This run uses the ASAP7 PDK with modified .lib files. The gates' delay, capacitance and power values were changed, so the results differ from those of the original ASAP7. The other PDK files (.lef, .gds, wire RC) are unchanged.

## config.mk

```make
export PLATFORM = asap7
export DESIGN_NAME = mc6809e_bus_ctrl
export DESIGN_NICKNAME = d
export VERILOG_FILES = /design/src/rtl/mc6809e_bus_ctrl_pkg.sv /design/src/rtl/mc6809e_clkgen.sv /design/src/rtl/mc6809e_bus_ctrl.sv
export SDC_FILE = /design/constraint.sdc
export NUM_CORES = 1
export LEC_CHECK = 0
export ABC_AREA = 1
export BUFFER_PORTS_ARGS = -buffer_cell BUFx2_ASAP7_75t_R
export CORE_UTILIZATION = 35
export CORNER = TC
export CTS_CLUSTER_DIAMETER = 5
export CTS_CLUSTER_SIZE = 14
export DETAILED_ROUTE_END_ITERATION = 8
export HOLD_SLACK_MARGIN = 2.0
export PLACE_DENSITY = 0.52
export SLEW_MARGIN = 40
export SYNTH_ARGS = -nofsm -noshare
export SYNTH_HDL_FRONTEND = slang
export SYNTH_SLANG_ARGS = --single-unit
export TC_NLDM_LIB_FILES = /design/modified/asap7sc7p5t_AO_RVT_TT_nldm_211120.lib /design/modified/asap7sc7p5t_INVBUF_RVT_TT_nldm_220122.lib /design/modified/asap7sc7p5t_OA_RVT_TT_nldm_211120.lib /design/modified/asap7sc7p5t_SIMPLE_RVT_TT_nldm_211120.lib /design/modified/asap7sc7p5t_SEQ_RVT_TT_nldm_220123.lib
```

## constraint.sdc

```tcl
# times in ps, capacitances in fF
create_clock -name CLK -period 484 [get_ports CLK]
set_clock_uncertainty 15 [all_clocks]
set_input_delay 72.6 -clock CLK [delete_from_list [all_inputs] [get_ports CLK]]
set_output_delay 72.6 -clock CLK [all_outputs]
set_load 2 [all_outputs]
```

## src/rtl/mc6809e_bus_ctrl_pkg.sv

```systemverilog
// Shared definitions for the mc6809e bus controller.
//   arb_state_e : bus arbiter states (encodings fixed so a debugger can read them raw)
//   QTR_*       : E/Q quarter-phase indices
//   qtr_decode  : quarter index -> {E, Q} pin levels
package mc6809e_bus_ctrl_pkg;

    typedef enum logic [1:0] {
        ARB_IDLE      = 2'd0,
        ARB_HALT_WAIT = 2'd1,
        ARB_GRANTED   = 2'd2,
        ARB_RELEASE   = 2'd3
    } arb_state_e;

    // Quarter sequence: Q rises entering QTR_1, E rises entering QTR_2,
    // Q falls entering QTR_3, E falls entering QTR_0.
    localparam logic [1:0] QTR_0 = 2'd0;
    localparam logic [1:0] QTR_1 = 2'd1;
    localparam logic [1:0] QTR_2 = 2'd2;
    localparam logic [1:0] QTR_3 = 2'd3;

    // Returns {E, Q} for a quarter index.
    function automatic logic [1:0] qtr_decode(input logic [1:0] qtr);
        logic [1:0] eq;
        case (qtr)
            QTR_0:   eq = 2'b00;
            QTR_1:   eq = 2'b01;
            QTR_2:   eq = 2'b11;
            default: eq = 2'b10;
        endcase
        return eq;
    endfunction

endpackage

```

## src/rtl/mc6809e_clkgen.sv

```systemverilog
// Quadrature E/Q clock generator for a 6809E.
//   clk_i          system clock
//   rst_ni         synchronous active-low reset
//   e_o, q_o       registered E and Q clocks (Q leads E by a quarter period)
//   e_rise_o       1-CLK pulse in the cycle E first reads 1
//   e_fall_o       1-CLK pulse in the cycle E first reads 0
//   e_fall_nxt_o   combinational: e_fall_o will be high after this clock edge
// E period is 4*QDIV system clocks.
module mc6809e_clkgen
    import mc6809e_bus_ctrl_pkg::*;
#(
    parameter int QDIV = 2
) (
    input  logic clk_i,
    input  logic rst_ni,
    output logic e_o,
    output logic q_o,
    output logic e_rise_o,
    output logic e_fall_o,
    output logic e_fall_nxt_o
);

    localparam int SW = (QDIV > 1) ? $clog2(QDIV) : 1;

    logic [SW-1:0] sub_q, sub_d;
    logic [1:0]    quarter_q, quarter_d;
    logic [1:0]    eq_d;
    logic          advance;
    logic          e_rise_d;
    logic          e_q, q_q, e_rise_q, e_fall_q;

    always_comb begin
        advance      = (sub_q == SW'(QDIV - 1));
        sub_d        = advance ? '0 : sub_q + 1'b1;
        quarter_d    = advance ? quarter_q + 2'd1 : quarter_q;
        eq_d         = qtr_decode(quarter_d);
        // Edge markers are computed from the transition about to happen so
        // they land in the same cycle as the E edge itself.
        e_rise_d     = advance && (quarter_q == QTR_1);
        e_fall_nxt_o = advance && (quarter_q == QTR_3);
    end

    always_ff @(posedge clk_i) begin
        if (!rst_ni) begin
            sub_q     <= '0;
            quarter_q <= QTR_0;
            e_q       <= 1'b0;
            q_q       <= 1'b0;
            e_rise_q  <= 1'b0;
            e_fall_q  <= 1'b0;
        end else begin
            sub_q     <= sub_d;
            quarter_q <= quarter_d;
            e_q       <= eq_d[1];
            q_q       <= eq_d[0];
            e_rise_q  <= e_rise_d;
            e_fall_q  <= e_fall_nxt_o;
        end
    end

    assign e_o      = e_q;
    assign q_o      = q_q;
    assign e_rise_o = e_rise_q;
    assign e_fall_o = e_fall_q;

endmodule

```

## src/rtl/mc6809e_bus_ctrl.sv

```systemverilog
// Clock, reset and bus-ownership sequencer for one mc6809e CPU core.
//   CLK, nRESET        system clock, synchronous active-low reset
//   E, Q               6809E quadrature clocks
//   E_RISE, E_FALL     1-CLK markers of the E edges
//   CPU_nRESET         CPU reset, held low RESET_ECYC E cycles after nRESET rises
//   nHALT              CPU halt request (changes only in E_FALL cycles)
//   BA, BS             CPU bus-available / bus-status (sampled in E_RISE cycles)
//   DMA_REQ, DMA_GNT   external requester handshake
//
// Requester handshake: DMA_REQ is a level held high for as long as the
// requester wants the bus; DMA_GNT rises only after the CPU has confirmed
// halt (BA=BS=1) and stays high until the CLK after DMA_REQ drops. A
// request that drops before the grant is abandoned without a grant. After
// every request the CPU is un-halted and must drop BA before the next
// request is considered.
module mc6809e_bus_ctrl
    import mc6809e_bus_ctrl_pkg::*;
#(
    parameter int QDIV       = 2,
    parameter int RESET_ECYC = 16
) (
    input  logic CLK,
    input  logic nRESET,
    output logic E,
    output logic Q,
    output logic E_RISE,
    output logic E_FALL,
    output logic CPU_nRESET,
    output logic nHALT,
    input  logic BA,
    input  logic BS,
    input  logic DMA_REQ,
    output logic DMA_GNT
);

    localparam int CW = $clog2(RESET_ECYC + 1);

    logic          e_fall_nxt;
    logic [CW-1:0] rst_cnt_q, rst_cnt_d;
    logic          cpu_nreset_q, cpu_nreset_d;
    arb_state_e    state_q, state_d;
    logic          nhalt_q, nhalt_d;
    logic          gnt_q, gnt_d;

    mc6809e_clkgen #(
        .QDIV (QDIV)
    ) u_clkgen (
        .clk_i        (CLK),
        .rst_ni       (nRESET),
        .e_o          (E),
        .q_o          (Q),
        .e_rise_o     (E_RISE),
        .e_fall_o     (E_FALL),
        .e_fall_nxt_o (e_fall_nxt)
    );

    // Reset stretcher: counts E falling edges while the CPU is in reset.
    // The release is registered alongside the final E_FALL pulse, and the
    // counter freezes once CPU_nRESET is high.
    always_comb begin
        rst_cnt_d    = rst_cnt_q;
        cpu_nreset_d = cpu_nreset_q;
        if (!cpu_nreset_q && e_fall_nxt) begin
            rst_cnt_d = rst_cnt_q + 1'b1;
            if (rst_cnt_q == CW'(RESET_ECYC - 1)) begin
                cpu_nreset_d = 1'b1;
            end
        end
    end

    // Arbiter. nHALT moves only on the edge that also raises E_FALL, so the
    // CPU sees it change with E low. BA/BS are looked at in the cycle that
    // E_RISE is high, i.e. once E has been high for a full CLK.
    always_comb begin
        state_d = state_q;
        nhalt_d = nhalt_q;
        gnt_d   = 1'b0;
        case (state_q)
            ARB_IDLE: begin
                // cpu_nreset_d lets a request coincide with the reset release.
                if (e_fall_nxt && DMA_REQ && cpu_nreset_d) begin
                    state_d = ARB_HALT_WAIT;
                    nhalt_d = 1'b0;
                end
            end
            ARB_HALT_WAIT: begin
                if (!DMA_REQ) begin
                    state_d = ARB_RELEASE;
                end else if (E_RISE && BA && BS) begin
                    state_d = ARB_GRANTED;
                    gnt_d   = 1'b1;
                end
            end
            ARB_GRANTED: begin
                if (!DMA_REQ) begin
                    state_d = ARB_RELEASE;
                end else begin
                    gnt_d = 1'b1;
                end
            end
            ARB_RELEASE: begin
                if (e_fall_nxt) begin
                    nhalt_d = 1'b1;
                end
                if (E_RISE && !BA && nhalt_q) begin
                    state_d = ARB_IDLE;
                end
            end
            default: begin
                state_d = ARB_IDLE;
                nhalt_d = 1'b1;
            end
        endcase
    end

    always_ff @(posedge CLK) begin
        if (!nRESET) begin
            rst_cnt_q    <= '0;
            cpu_nreset_q <= 1'b0;
            state_q      <= ARB_IDLE;
            nhalt_q      <= 1'b1;
            gnt_q        <= 1'b0;
        end else begin
            rst_cnt_q    <= rst_cnt_d;
            cpu_nreset_q <= cpu_nreset_d;
            state_q      <= state_d;
            nhalt_q      <= nhalt_d;
            gnt_q        <= gnt_d;
        end
    end

    assign CPU_nRESET = cpu_nreset_q;
    assign nHALT      = nhalt_q;
    assign DMA_GNT    = gnt_q;

endmodule

```

## asap7_excerpts/config.mk

```make
# Some lines of asap7/config.mk
# The design's config.mk overrides what is set with ?=.
export DONT_USE_CELLS          = *x1p*_ASAP7* *xp*_ASAP7*
export DONT_USE_CELLS          += SDF* ICG*
export MIN_ROUTING_LAYER       ?= M2
export MIN_CLK_ROUTING_LAYER   ?= M4
export MAX_ROUTING_LAYER       ?= M7
```

## asap7_excerpts/tech.lef

```lef
# Some lines of asap7/lef/asap7_tech_1x_201209.lef
LAYER M1
  TYPE ROUTING ;
  DIRECTION VERTICAL ;
  PITCH 0.036 ;
  WIDTH 0.018 ;
END M1
LAYER M2
  TYPE ROUTING ;
  DIRECTION HORIZONTAL ;
  WIDTH 0.018 ;
  PITCH 0.045 0.036 ;
END M2
LAYER M3
  TYPE ROUTING ;
  DIRECTION VERTICAL ;
  PITCH 0.036 ;
  WIDTH 0.018 ;
END M3
LAYER M4
  TYPE ROUTING ;
  DIRECTION HORIZONTAL ;
  PITCH 0.048 ;
  WIDTH 0.024 ;
END M4
LAYER M5
  TYPE ROUTING ;
  DIRECTION VERTICAL ;
  PITCH 0.048 ;
  WIDTH 0.024 ;
END M5
LAYER M6
  TYPE ROUTING ;
  DIRECTION HORIZONTAL ;
  PITCH 0.064 ;
  WIDTH 0.032 ;
END M6
LAYER M7
  TYPE ROUTING ;
  DIRECTION VERTICAL ;
  PITCH 0.064 ;
  WIDTH 0.032 ;
  TYPE ROUTING ;
  DIRECTION VERTICAL ;
END M7
# Some lines of asap7/lef/asap7sc7p5t_28_R_1x_220121a.lef
SITE asap7sc7p5t
  CLASS CORE ;
  SIZE 0.054 BY 0.270 ;
END asap7sc7p5t
```

## asap7_excerpts/setRC.tcl

```tcl
# Some lines of asap7/setRC.tcl
# kohm/um and fF/um, for estimates until the routed wires are extracted.
set_layer_rc -layer M2 -resistance 4.62311E-02 -capacitance 1.84542E-01
set_layer_rc -layer M3 -resistance 3.63251E-02 -capacitance 1.53955E-01
set_layer_rc -layer M4 -resistance 2.03083E-02 -capacitance 1.89434E-01
set_layer_rc -layer M5 -resistance 1.93005E-02 -capacitance 1.71593E-01
set_layer_rc -layer M6 -resistance 1.18619E-02 -capacitance 1.76146E-01
set_layer_rc -layer M7 -resistance 1.25311E-02 -capacitance 1.47030E-01
set_wire_rc -signal -resistance 3.23151E-02 -capacitance 1.73323E-01
set_wire_rc -clock -resistance 5.13971E-02 -capacitance 1.44549E-01
```

## asap7_excerpts/modified/cells.lib

```liberty
/* Modified .lib (not the original ASAP7 values) */
/* Excerpt of the modified library that the flow read. It holds, for a selection of cell families,
   the type with the most total area after synthesis (run 1). It also covers part of the worst setup
   path after synthesis (run 1). Some of that path's arcs have their delay table, with only the
   index points near the path's slews and loads. The other tables are samples, cut to their first
   index points. Units and nominal conditions, the same in each file, are given once. Other cells,
   attributes and tables are omitted. */
/* /design/modified/asap7sc7p5t_AO_RVT_TT_nldm_211120.lib (modified) */
library (asap7sc7p5t_AO_RVT_TT_nldm_211120) {
  delay_model : table_lookup;
  capacitive_load_unit (1,ff);
  leakage_power_unit : "1pW";
  time_unit : "1ps";
  voltage_unit : "1V";
  nom_voltage : 0.7;
  lu_table_template (delay_template_7x7_x1) {
    variable_1 : input_net_transition;
    variable_2 : total_output_net_capacitance;
  }
  cell (AO21x1_ASAP7_75t_R) {
    area : 0.08748;
    leakage_power () {
      value : 71.5865;
    }
    pin (Y) {
      direction : output;
      function : "(A1 * A2) + (B)";
      max_capacitance : 46.08;
      timing () {
        related_pin : "A1";
        timing_sense : positive_unate;
        timing_type : combinational;
        cell_fall (delay_template_7x7_x1) {
          index_1 ("20, 40");
          index_2 ("0.72, 1.44, 2.88");
          values ( \
            "30.0456, 33.7724, 40.2568", \
            "36.8011, 40.6548, 47.2273" \
          );
        }
      }
    }
    pin (A1) {
      direction : input;
      capacitance : 0.683911;
    }
    pin (A2) {
      direction : input;
      capacitance : 0.701125;
    }
    pin (B) {
      direction : input;
      capacitance : 0.702007;
    }
  }
}
/* /design/modified/asap7sc7p5t_INVBUF_RVT_TT_nldm_220122.lib (modified) */
library (asap7sc7p5t_INVBUF_RVT_TT_nldm_211120) {
  lu_table_template (delay_template_7x7_x1) {
    variable_1 : input_net_transition;
    variable_2 : total_output_net_capacitance;
  }
  cell (BUFx2_ASAP7_75t_R) {
    area : 0.0729;
    leakage_power () {
      value : 83.2199;
    }
    pin (Y) {
      direction : output;
      function : "A";
      max_capacitance : 92.16;
      timing () {
        related_pin : "A";
        timing_sense : positive_unate;
        timing_type : combinational;
        cell_rise (delay_template_7x7_x1) {
          index_1 ("5, 10");
          index_2 ("1.44, 2.88");
          values ( \
            "18.6816, 22.3392", \
            "20.6426, 24.2234" \
          );
        }
      }
    }
    pin (A) {
      direction : input;
      capacitance : 0.742648;
    }
  }
  cell (INVx1_ASAP7_75t_R) {
    area : 0.04374;
    leakage_power () {
      value : 40.4155;
    }
    pin (Y) {
      direction : output;
      function : "!A";
      max_capacitance : 46.08;
    }
    pin (A) {
      direction : input;
      capacitance : 0.675722;
    }
  }
  cell (INVx2_ASAP7_75t_R) {
    area : 0.05832;
    pin (Y) {
      direction : output;
      function : "!A";
      max_capacitance : 92.16;
      timing () {
        related_pin : "A";
        timing_sense : negative_unate;
        timing_type : combinational;
        cell_rise (delay_template_7x7_x1) {
          index_1 ("5, 10, 20");
          index_2 ("2.88, 5.76, 11.52");
          values ( \
            "16.3816, 26.4562, 46.2116", \
            "19.4661, 29.477, 49.3669", \
            "25.7854, 36.1581, 55.8764" \
          );
        }
      }
    }
    pin (A) {
      direction : input;
      capacitance : 1.30016;
    }
  }
}
/* /design/modified/asap7sc7p5t_OA_RVT_TT_nldm_211120.lib (modified) */
library (asap7sc7p5t_OA_RVT_TT_nldm_211120) {
  lu_table_template (delay_template_7x7_x1) {
    variable_1 : input_net_transition;
    variable_2 : total_output_net_capacitance;
  }
  cell (OAI21x1_ASAP7_75t_R) {
    area : 0.11664;
    leakage_power () {
      value : 155.494;
    }
    pin (Y) {
      direction : output;
      function : "(!A1 * !A2) + (!B)";
      max_capacitance : 46.08;
      timing () {
        related_pin : "A1";
        timing_sense : negative_unate;
        timing_type : combinational;
        cell_rise (delay_template_7x7_x1) {
          index_1 ("5, 10");
          index_2 ("0.72, 1.44, 2.88");
          values ( \
            "19.94, 25.4401, 36.3558", \
            "22.8678, 28.4231, 39.4077" \
          );
        }
      }
    }
    pin (A1) {
      direction : input;
      capacitance : 1.56848;
    }
    pin (A2) {
      direction : input;
      capacitance : 1.34302;
    }
    pin (B) {
      direction : input;
      capacitance : 1.76347;
    }
  }
}
/* /design/modified/asap7sc7p5t_SIMPLE_RVT_TT_nldm_211120.lib (modified) */
library (asap7sc7p5t_SIMPLE_RVT_TT_nldm_211120) {
  lu_table_template (delay_template_7x7_x1) {
    variable_1 : input_net_transition;
    variable_2 : total_output_net_capacitance;
  }
  power_lut_template (power_template_7x7_x1) {
    variable_1 : input_transition_time;
    variable_2 : total_output_net_capacitance;
  }
  cell (AND3x1_ASAP7_75t_R) {
    area : 0.08748;
    leakage_power () {
      value : 119.904;
    }
    pin (Y) {
      direction : output;
      function : "(A * B * C)";
      max_capacitance : 46.08;
      timing () {
        related_pin : "A";
        timing_sense : positive_unate;
        timing_type : combinational;
        cell_fall (delay_template_7x7_x1) {
          index_1 ("40, 80, 160");
          index_2 ("0.72, 1.44");
          values ( \
            "35.3055, 39.5022", \
            "44.6586, 49.1383", \
            "56.8792, 61.8274" \
          );
        }
      }
      internal_power () {
        related_pin : "C";
        rise_power (power_template_7x7_x1) {
          index_1 ("5, 10");
          index_2 ("0.72, 1.44");
          values ( \
            "0.0999958, 0.104358", \
            "0.0967075, 0.10087" \
          );
        }
      }
    }
    pin (A) {
      direction : input;
      capacitance : 0.613345;
    }
    pin (B) {
      direction : input;
      capacitance : 0.575136;
    }
    pin (C) {
      direction : input;
      capacitance : 0.574382;
    }
  }
  cell (NAND2x1_ASAP7_75t_R) {
    area : 0.08748;
    leakage_power () {
      value : 53.8289;
    }
    pin (Y) {
      direction : output;
      function : "(!A) + (!B)";
      max_capacitance : 46.08;
      timing () {
        related_pin : "A";
        timing_sense : negative_unate;
        timing_type : combinational;
        cell_rise (delay_template_7x7_x1) {
          index_1 ("5, 10, 20");
          index_2 ("0.72, 1.44");
          values ( \
            "17.3298, 22.28", \
            "20.1945, 25.3072", \
            "26.3037, 31.32" \
          );
        }
      }
    }
    pin (A) {
      direction : input;
      capacitance : 1.14861;
    }
    pin (B) {
      direction : input;
      capacitance : 1.14878;
    }
  }
  cell (NOR2x1_ASAP7_75t_R) {
    area : 0.08748;
    leakage_power () {
      value : 56.6233;
    }
    pin (Y) {
      direction : output;
      function : "(!A * !B)";
      max_capacitance : 46.08;
      timing () {
        related_pin : "B";
        timing_sense : negative_unate;
        timing_type : combinational;
        cell_rise (delay_template_7x7_x1) {
          index_1 ("10, 20");
          index_2 ("0.72, 1.44");
          values ( \
            "12.9189, 16.9301", \
            "16.3296, 21.0475" \
          );
        }
      }
      internal_power () {
        related_pin : "B";
        rise_power (power_template_7x7_x1) {
          index_1 ("5, 10, 20");
          index_2 ("0.72, 1.44, 2.88");
          values ( \
            "0.257732, 0.262783, 0.266412", \
            "0.24956, 0.257333, 0.259489", \
            "0.24395, 0.248091, 0.252693" \
          );
        }
      }
    }
    pin (A) {
      direction : input;
      capacitance : 1.12152;
    }
    pin (B) {
      direction : input;
      capacitance : 1.13924;
    }
  }
  cell (NOR2x2_ASAP7_75t_R) {
    area : 0.1458;
    pin (Y) {
      direction : output;
      function : "(!A * !B)";
      max_capacitance : 92.16;
      timing () {
        related_pin : "B";
        timing_sense : negative_unate;
        timing_type : combinational;
        cell_fall (delay_template_7x7_x1) {
          index_1 ("20, 40");
          index_2 ("2.88, 5.76");
          values ( \
            "19.8769, 26.6221", \
            "26.2562, 35.0359" \
          );
        }
      }
    }
    pin (A) {
      direction : input;
      capacitance : 2.16248;
    }
    pin (B) {
      direction : input;
      capacitance : 2.29693;
    }
  }
  cell (NOR3x2_ASAP7_75t_R) {
    area : 0.2916;
    pin (Y) {
      direction : output;
      function : "(!A * !B * !C)";
      max_capacitance : 92.16;
      timing () {
        related_pin : "B";
        timing_sense : negative_unate;
        timing_type : combinational;
        cell_fall (delay_template_7x7_x1) {
          index_1 ("40, 80, 160");
          index_2 ("2.88, 5.76, 11.52");
          values ( \
            "32.0869, 39.9867, 53.1734", \
            "43.2092, 53.6199, 70.5163", \
            "58.6559, 72.2231, 95.6184" \
          );
        }
      }
    }
    pin (A) {
      direction : input;
      capacitance : 2.98239;
    }
    pin (B) {
      direction : input;
      capacitance : 2.91664;
    }
    pin (C) {
      direction : input;
      capacitance : 2.69055;
    }
  }
  cell (OR2x2_ASAP7_75t_R) {
    area : 0.08748;
    leakage_power () {
      value : 127.658;
    }
    pin (Y) {
      direction : output;
      function : "(A) + (B)";
      max_capacitance : 92.16;
      timing () {
        related_pin : "A";
        timing_sense : positive_unate;
        timing_type : combinational;
        cell_rise (delay_template_7x7_x1) {
          index_1 ("5, 10, 20");
          index_2 ("1.44, 2.88");
          values ( \
            "28.0352, 33.1471", \
            "30.7083, 35.8445", \
            "35.8107, 40.8805" \
          );
        }
      }
    }
    pin (A) {
      direction : input;
      capacitance : 0.516851;
    }
    pin (B) {
      direction : input;
      capacitance : 0.531179;
    }
  }
}
/* /design/modified/asap7sc7p5t_SEQ_RVT_TT_nldm_220123.lib (modified) */
library (asap7sc7p5t_SEQ_RVT_TT_nldm_220123) {
  lu_table_template (delay_template_7x7) {
    variable_1 : input_net_transition;
    variable_2 : total_output_net_capacitance;
  }
  power_lut_template (passive_power_template_7x1) {
    variable_1 : input_transition_time;
  }
  cell (DFFHQNx1_ASAP7_75t_R) {
    area : 0.2916;
    leakage_power () {
      value : 241.224;
    }
    pin (QN) {
      direction : output;
      function : "IQN";
      max_capacitance : 46.08;
      timing () {
        related_pin : "CLK";
        timing_sense : non_unate;
        timing_type : rising_edge;
        cell_rise (delay_template_7x7) {
          index_1 ("5, 10");
          index_2 ("2.88, 5.76, 11.52");
          values ( \
            "99.6905, 121.914, 161.384", \
            "102.584, 124.805, 164.275" \
          );
        }
      }
    }
    pin (CLK) {
      direction : input;
      capacitance : 0.488978;
      internal_power () {
        when : "(!D * !QN)";
        fall_power (passive_power_template_7x1) {
          index_1 ("5, 10, 20");
          values ( \
            "0.52793, 0.524773, 0.519346" \
          );
        }
      }
    }
    pin (D) {
      direction : input;
      capacitance : 0.575587;
    }
    ff (IQN,IQNN) {
      clocked_on : "CLK";
      next_state : "!D";
    }
  }
}
```

Results with the modified .lib:
== Use of the excerpt's cells after synthesis (run 1) ==
{| class="wikitable"
|+ Instances and area
! cell !! number !! area (um^2)
|-
| DFFHQNx1 || 16 || 4.666
|-
| NOR2x1 || 10 || 0.875
|-
| AND3x1 || 8 || 0.700
|-
| AO21x1 || 7 || 0.612
|-
| INVx1 || 10 || 0.437
|-
| NAND2x1 || 5 || 0.437
|-
| NOR2x2 || 3 || 0.437
|-
| NOR3x2 || 1 || 0.292
|-
| INVx2 || 2 || 0.117
|-
| OAI21x1 || 1 || 0.117
|-
| OR2x2 || 1 || 0.087
|-
| BUFx2 || 1 || 0.073
|-
| other types (13) || 24 || 3.003
|-
| all cells || 89 || 11.854
|}

== Worst setup path after synthesis (run 1), arc by arc ==
OpenSTA, ideal clock, no wires.

* Kind: reg2reg
* Clock arrival at the launching flip-flop: 0.0 ps

{| class="wikitable"
|+ Arcs
! cell !! arc !! edge in and out !! input slew (ps) !! load capacitance (fF) !! cell delay (ps)
|-
| DFFHQNx1 || CLK -> QN || rise -> rise || 0.0 || 9.16 || 142.3
|-
| NOR3x2 || B -> Y || rise -> fall || 148.6 || 3.16 || 57.7
|-
| AND3x1 || A -> Y || fall -> fall || 58.6 || 1.30 || 43.1
|-
| INVx2 || A -> Y || fall -> rise || 19.9 || 3.56 || 28.2
|-
| NOR2x2 || B -> Y || rise -> fall || 34.4 || 2.93 || 24.6
|-
| AO21x1 || A1 -> Y || fall -> fall || 39.4 || 1.14 || 38.8
|-
| NOR2x1 || B -> Y || fall -> rise || 17.1 || 0.58 || 14.4
|}

* Arrival time: 349.2 ps
* Required time: 433.6 ps
* Slack: 84.3 ps

Results with the modified .lib:
==> results of run 1 <==
==> where the power goes <==
part	total (uW)	internal [uW]	leakage [uW]	switching, uW
registers	49.5	42.3	0.00372	7.29
logic	37.5	16.3	0.00598	21.2
clock network	23.7	10.8	0.000218	12.9
==> final cells by class <==
class                           count  area (sq um)
Clock buffer                        4         0.335
Fill cell                         177          18.6
Inverter                           16         0.860
Multi-Input combinational cell     56          6.25
Sequential cell                    16          4.67
Tap cell                           42          1.22
Timing Repair Buffer               11         0.802
==> cell families (layout without fill, tap and decap cells) <==
logic type	after synthesis	in the layout
AO/OA/AOI/OAI	16	16
buffers and inverters	17	31
flip-flops	16	16
AND/OR/NAND/NOR	40	40
==> sequential cells by signal, indices dropped and copies added, names as in the netlist <==
signal              flops
u_clkgen.e_fall_o       1
rst_cnt_q               5
u_clkgen.q_o            1
nHALT                   1
u_clkgen.quarter_q      1
u_clkgen.e_o            1
DMA_GNT                 1
u_clkgen.advance        1
CPU_nRESET              1
state_q                 2
u_clkgen.e_rise_o       1
==> layer usage <==
layer	up-vias	GRT usage [%]	part of all wire [%]
M1	312	-	-
M2	375	8.05	44
M3	17	7.71	46
M4	9	2.57	7.0
M5	0	0.865	2.3
M6	0	0	0
M7	-	0	0
==> layout by cell type, fill, tap and decap left out, drive strengths merged <==
cell type / instances
NAND2: 5
INV: 16
AND2: 5
NAND3: 2
AO21: 8
NOR3: 2
AND5: 1
AOI21: 5
OR2: 1
OAI21: 1
BUF: 15
DFFHQN: 16
AO31: 1
NOR2: 13
AOI221: 1
AND3: 11
==> worst paths after layout <==
kind / startpoint / endpoint / slack [ps]
setup / recovery: u_clkgen.e_o / rst_cnt_q[4] / 67
setup reg to reg: u_clkgen.e_o / rst_cnt_q[4] / 67
hold / removal: nRESET / u_clkgen.q_o / 39
hold reg to reg: nHALT / nHALT / 85
==> stage by stage <==
| step | utilization (%) | total power, uW | setup slack [ps] | cells |
|---|---|---|---|---|
| detailed placement | 42.1 | 89.1 | 63.3 | 141 |
| finish | 43.2 | 111 | 66.5 | 145 |
| global placement | 42.1 | 89.0 | 65.6 | 141 |
| global route | 43.2 | 115 | 48.5 | 145 |
| CTS | 43.2 | 112 | 62.0 | 145 |
| floorplan | - | 83.9 | 84.3 | 89 |
==> out/qor.yml, run 1 <==
synth_area_leader_cell: "DFFHQNx1"
critPathTopFamily: "flip-flops"
dp_hpwl_microns: 138
post-cts-setup-buffers: 0
final-hold-violation-count: 0
ys_types: 25
drt-wirelength-per-cell_microns: 1.18
max_stage_delay_ps: 162
drt-pass1-iter-count: 2
rsz0062_at_grt: "false"
drc: 0
min_path_cells: 2
synth-xor-area-share_pct: 0
report.final.slew_viol_count: 0
async_reset_ff_share_pct: 0
holdWs_ps: 39.4
crit_chain: "NOR3x2 -> AND3x1 -> INVx2 -> NOR2x2 -> AO21x1 -> NOR2x1"
postCtsResizedCells: 0
grt_pass1_vias: 712
synth-main-ff-cell: "DFFHQNx1"
hold_buffers: 0
syn-cell-area_sq_um: 11.9
cp_max_fo: 6
antenna_cells: 0
crit_arrival_ps: 433
synthTopCellsByArea: "DFFHQNx1, NOR2x1, AND3x1"
status: "finished, final reports clean"
htree_levels: 1
synth_fa_ha_area_share_pct: 0
final_layout_size_suffix_gt1_share_pct: 35.9
place_congestion: 0.458
ios: 12
path_clk_slew_ps: 31
wl_m4_microns: 12
ir_worst_vdd_mv: 3.22
nets: 109
grt_usage_pct: 3.91
gr-total-overflow: 0
postRouteAntennaNets: 0
finalSetupTns_ps: 0
coreArea_sq_um: 32.8
post-route-period-util_pct: 86.3
worstRegToRegCells: 6
critPathKind: "flip-flop to flip-flop"
start_util_pct: 36.2
die_w_microns: 7.82
die_height_microns: 7.82
synth_simple_gate_area_share_pct: 37.1
worstMarginPinSlew_ps: 163
cp-start-kind: "flip-flop"
hold_path.class: "input pin to flip-flop"
cts_made_buffers: 3
cts.path.max_buffers: 2
worstSkewPairLatency_ps: 50
first_iter_violations: 2
io_buffers: 11
p_per_area_nw_per_um2: 7830
yosysWarnings: 1
ys_seq_area_share_pct: 39.4
post-route-min-period_ps: 417
cts_sinks: 16
grt_max_degree: 12
syn_nets: 94
grt_pass1_wl_microns: 296
path_buf_inv: 1
crit_slowest_cell: "DFFHQNx1"
cp_data_required_time_ps: 500
cts_tree: "built"
max-slew-margin-rel_pct: 48.9
dieArea_sq_um: 61.1
cp.depth: 6
power_leakage_uw: 0.00992
synth_area_per_cell_sq_um: 0.133
m2_length_microns: 76
setup_viol: 0
wirelength_microns: 171
ys_ff_latch: 16
synthCells: 89
cap_violations: 0
placed_area_sq_um: 13.8
dr_wl_m3_microns: 78
synth_compound_area_share_pct: 15.6
yosysMostFrequentCell: "DFFHQNx1"
row_count: 21
root_buffer: "BUFx2"
vias_per_cell: 4.92
critPathCaptureType: "flip-flop"
max_freq_mhz: 2400
synth_common_cells: "DFFHQNx1, INVx1, NOR2x1"
vias: 713
synth_comb_area_leader: "simple AND/OR/NAND/NOR gates"
netlist.area_leader.share_pct: 39.4
finalInstanceArea_sq_um: 14.1
area_growth_pct: 19.3
Power figures use the tool's default switching activity.
==> run 2: changes to the inputs <==
--- a/config.mk
+++ b/config.mk
@@ -13,7 +13,6 @@
 export CTS_CLUSTER_SIZE = 14
 export DETAILED_ROUTE_END_ITERATION = 8
 export HOLD_SLACK_MARGIN = 2.0
-export PLACE_DENSITY = 0.52
 export SLEW_MARGIN = 40
 export SYNTH_ARGS = -nofsm -noshare
 export SYNTH_HDL_FRONTEND = slang
==> constraint.sdc (replaced) <==
# times in ps, capacitances in fF
create_clock -name CLK -period 484 [get_ports CLK]
set_clock_uncertainty 15 [all_clocks]
set_input_delay 72.6 -clock CLK [delete_from_list [all_inputs] [get_ports CLK]]
set_output_delay 72.6 -clock CLK [all_outputs]
set_load 0.5 [all_outputs]
Results with the modified .lib:
==> run 2 against run 1 <==
Non-clock buffer count is 2 higher. First-iteration DRC count increased to 8.5 times the previous value. Power up 0.42%. Highest routed layer unchanged.
==> out/qor.yml, run 2 (same netlist as run 1, synthesis figures left out) <==
largest_reg_flops: 5
max-slew-margin-rel_pct: 57.3
power_leakage_uw: 0.0101
cp_max_fo: 5
critPathTopFamily: "flip-flops"
wirelength_microns: 172
grt_max_degree: 12
max_freq_mhz: 2490
grt_pass1_wl_microns: 307
drt-wirelength-per-cell_microns: 1.17
setup_viol: 0
ir_worst_vdd_mv: 3.60
drc: 0
coreArea_sq_um: 32.8
cap_violations: 0
post-cts-setup-buffers: 0
cp_data_required_time_ps: 503
cts_sinks: 16
vias_per_cell: 4.89
dr_wl_m3_microns: 76
timing.final.ws_setup_ps: 82.7
start_util_pct: 36.2
place_congestion: 0.457
largest_registers: "rst_cnt_q: 5 flops, state_q: 2 flops"
final_layout_size_suffix_gt1_share_pct: 37.1
finalInstanceArea_sq_um: 14.3
area_growth_pct: 20.8
grt_usage_pct: 4.11
row_count: 21
wl_m4_microns: 12
gr-total-overflow: 0
critPathKind: "flip-flop to flip-flop"
first_iter_violations: 17
nets: 111
m2_length_microns: 78
path_clk_slew_ps: 33
postRouteAntennaNets: 0
hold_path.class: "input pin to flip-flop"
worstMarginPinSlew_ps: 137
post-route-period-util_pct: 82.9
status: "finished, final reports clean"
dp_hpwl_microns: 139
final_common_cell: "DFFHQNx1"
root_buffer: "BUFx2"
htree_levels: 1
p_total_uw: 111
report.final.slew_viol_count: 0
cts.path.max_buffers: 2
path_buf_inv: 1
cp-start-kind: "flip-flop"
io_buffers: 11
grt_pass1_vias: 717
holdWs_ps: 37.7
die_w_microns: 7.82
top_register: "rst_cnt_q"
placed_area_sq_um: 14.0
crit_slowest_cell: "DFFHQNx1"
worstSkewPairLatency_ps: 51
antenna_cells: 0
cts_made_buffers: 3
final-hold-violation-count: 0
pre_cts_ws_ps: 79.7
drt-pass1-iter-count: 2
p_per_area_nw_per_um2: 7770
ios: 12
fillers: 160
crit_chain: "NOR3x2 -> AND3x1 -> INVx2 -> NOR2x2 -> AO21x1 -> NOR2x1"
die_height_microns: 7.82
cts_tree: "built"
postCtsResizedCells: 0
max_stage_delay_ps: 151
finalSetupTns_ps: 0
post-route-min-period_ps: 401
dieArea_sq_um: 61.1
crit_arrival_ps: 421
hold_buffers: 0
vias: 719
critPathCaptureType: "flip-flop"
layout_common_cells: "DFFHQNx1, BUFx2, INVx1, NOR2x1, AND3x1"
rsz0062_at_grt: "false"
run 2: cell types whose count changed in the layout (fill, tap and decap cells not counted), sizes merged:
| cell | before | now |
|---|---|---|
| BUF | 15 | 17 |
run 2: per-stage QoR:
step / utilization [%] / instances
6_report: 43.7 / 147
5_1_grt: 43.7 / 147
4_1_cts: 43.7 / 147
3_5_place_dp: 42.7 / 143
3_3_place_gp: 42.7 / 143
2_1_floorplan: - / 89
run 2: final cells by class:
class | instances | area, sq um | area share [%]
Multi-Input combinational cell | 56 | 6.25 | 43.7
Sequential cell | 16 | 4.67 | 32.6
Tap cell | 42 | 1.22 | 8.55
Timing Repair Buffer | 13 | 0.977 | 6.82
Inverter | 16 | 0.860 | 6.01
Clock buffer | 4 | 0.335 | 2.34
run 2: path summary, 6_finish.rpt:
check | slack (ps) | cells after the start | start | endpoint
setup / recovery | 83 | 6 | u_clkgen.quarter_q[0] | rst_cnt_q[4]
hold / removal | 38 | 2 | nRESET | u_clkgen.q_o
setup reg to reg | 83 | 6 | u_clkgen.quarter_q[0] | rst_cnt_q[4]
hold reg to reg | 85 | 1 | nHALT | nHALT
run 2: routing by layer:
layer | GRT usage (%) | up-vias | part of all wire [%]
M7 | 0 | - | 0
M6 | 0 | 0 | 0
M5 | 1.15 | 0 | 2.3
M4 | 2.57 | 7 | 7.0
M3 | 7.49 | 23 | 44
M2 | 9.13 | 373 | 45
M1 | - | 316 | -
run 2: power breakdown:
group	internal, uW	total (uW)	leakage, uW	switching (uW)
Combinational	16.6	38.5	0.00616	21.9
Sequential	42.2	48.5	0.00372	6.26
Clock	10.8	24.3	0.000218	13.4
==> run 3: changes to the inputs <==
==> constraint.sdc (replaced) <==
# times in ps, capacitances in fF
create_clock -name CLK -period 344 [get_ports CLK]
set_clock_uncertainty 15 [all_clocks]
set_input_delay 51.6 -clock CLK [delete_from_list [all_inputs] [get_ports CLK]]
set_output_delay 51.6 -clock CLK [all_outputs]
set_load 0.5 [all_outputs]
Results with the modified .lib:
==> run 3 against run 2 <==
The flow now finishes with violations (setup timing). Register-to-register slack got worse by 87 ps. Global-route usage up 0.25 points. First-iteration DRC count shrank 76%. Power rose by 46%. Wire length is 8.7% higher. Critical path depth rose by 1. Design area rose by 10%. Clock power is 15% higher. Utilization increased by 4.4 points. Sequential share of layout area down 2.7 points. Maximum frequency grew 15%. Sequential cell count unchanged. Critical path type unchanged. Largest power group is now combinational logic.
==> out/qor.yml, run 3 (same netlist as run 1, synthesis figures left out) <==
p_comb_share_pct: 44.0
final_common_cell: "BUFx3"
ir_worst_vdd_mv: 6.51
cp_max_fo: 5
cts_made_buffers: 3
holdWs_ps: 15.3
finalInstanceArea_sq_um: 15.8
wl_m4_microns: 14
cts_tree: "built"
dp_hpwl_microns: 148
clock_power_share_pct: 17.2
gr-total-overflow: 0
timing.final.ws_setup_ps: -4.06
worstMarginPinSlew_ps: 117
crit_arrival_ps: 366
pre_cts_ws_ps: -19.5
p_total_uw: 162
drt-pass1-iter-count: 2
register_area_sq_um: 4.71
p_per_area_nw_per_um2: 10300
final_layout_size_suffix_gt1_share_pct: 46.7
cp_data_required_time_ps: 361
max_stage_delay_ps: 110
fin_util_pct: 48.1
report.final.slew_viol_count: 0
power_frac_seq_pct: 38.8
vias_per_cell: 5.02
max-slew-margin-rel_pct: 63.5
layout_common_cells: "BUFx3, BUFx2, DFFHQNx1, INVx1, NOR2x1"
drt-wirelength-per-cell_microns: 1.15
internal_power_uw: 101
power_leakage_uw: 0.0121
grt_usage_pct: 4.36
post-route-period-util_pct: 101
critPathKind: "flip-flop to flip-flop"
multiInputGateArea_sq_um: 6.36
start_util_pct: 36.2
grt_pass1_vias: 807
status: "complete, but fails checks"
rsz0062_at_grt: "true"
p_sw_uw: 61.0
first_iter_violations: 4
m2_length_microns: 78
io_buffers: 11
critPathMostFrequentCell: "NOR2x1"
cts_sinks: 16
dieArea_sq_um: 61.1
path_clk_slew_ps: 35
critPathTopFamily: "simple AND/OR/NAND/NOR gates"
coreArea_sq_um: 32.8
max_freq_mhz: 2870
nets: 126
area_growth_pct: 33.0
swShare_pct: 37.7
final-hold-violation-count: 0
postRouteAntennaNets: 0
critPathCaptureType: "flip-flop"
htree_levels: 1
hold_buffers: 0
setup_viol: 2
root_buffer: "BUFx2"
dr_wl_m3_microns: 89
cts.path.max_buffers: 2
crit_chain: "BUFx6f -> NOR3x2 -> AND3x1 -> INVx2 -> NOR2x2 -> NOR2x1 -> NOR2x1"
violations: "setup timing"
antenna_cells: 0
postCtsResizedCells: 0
largest_reg_flops: 5
largest_registers: "rst_cnt_q: 5 flops, state_q: 2 flops"
r2r_slack_ps: -4
place_congestion: 0.458
worstSkewPairLatency_ps: 51
top_register: "rst_cnt_q"
wirelength_microns: 187
cap_violations: 0
path_buf_inv: 2
drc: 0
grt_pass1_wl_microns: 334
hold_path.class: "input pin to flip-flop"
ios: 12
placed_area_sq_um: 15.2
vias: 813
grt_max_degree: 12
post-route-min-period_ps: 348
die_height_microns: 7.82
crit_slowest_cell: "DFFHQNx2"
cp-start-kind: "flip-flop"
die_w_microns: 7.82
fillers: 186
row_count: 21
## run 3: final timing paths
path,start,end,cells after the start
max,u_clkgen.e_o,rst_cnt_q[4],7
min,nRESET,rst_cnt_q[2],2
max reg2reg,u_clkgen.e_o,rst_cnt_q[4],7
min reg2reg,nHALT,nHALT,1
## run 3: cell type report
type / count / area share, %
Multi-Input combinational cell: 56 / 40.3
Sequential cell: 16 / 29.9
Timing Repair Buffer: 28 / 14.9
Tap cell: 42 / 7.77
Inverter: 16 / 5.46
Clock buffer: 3 / 1.39
Clock inverter: 1 / 0.278
## run 3: power groups by stage
stage	Clock [uW]	Sequential (uW)	Combinational, uW
global placement	0	67.7	64.8
floorplan	0	71.5	46.4
CTS	28.4	62.8	71.6
global route	30.6	63.1	75.3
detailed placement	0	68.0	65.2
finish	27.9	62.8	71.3
## run 3: stage by stage
stage,TNS [ps],cells
final,-6.43,162
after global routing,-88.4,162
after CTS,-14.0,162
after detailed placement,-46.3,155
after global placement,-34.4,155
after floorplan,-109,89
## run 3: timing repair
action,4_1_cts,5_1_grt
setup buffers,3,0
pin swaps,3,0
endpoints found under the setup margin,6,7
## run 3: metal layers
metal | GRT usage [%] | share of wire, %
M2 | 9.10 | 42
M3 | 8.78 | 48
M4 | 2.01 | 7.5
M5 | 1.51 | 2.1
M6 | 0 | 0
M7 | 0 | 0
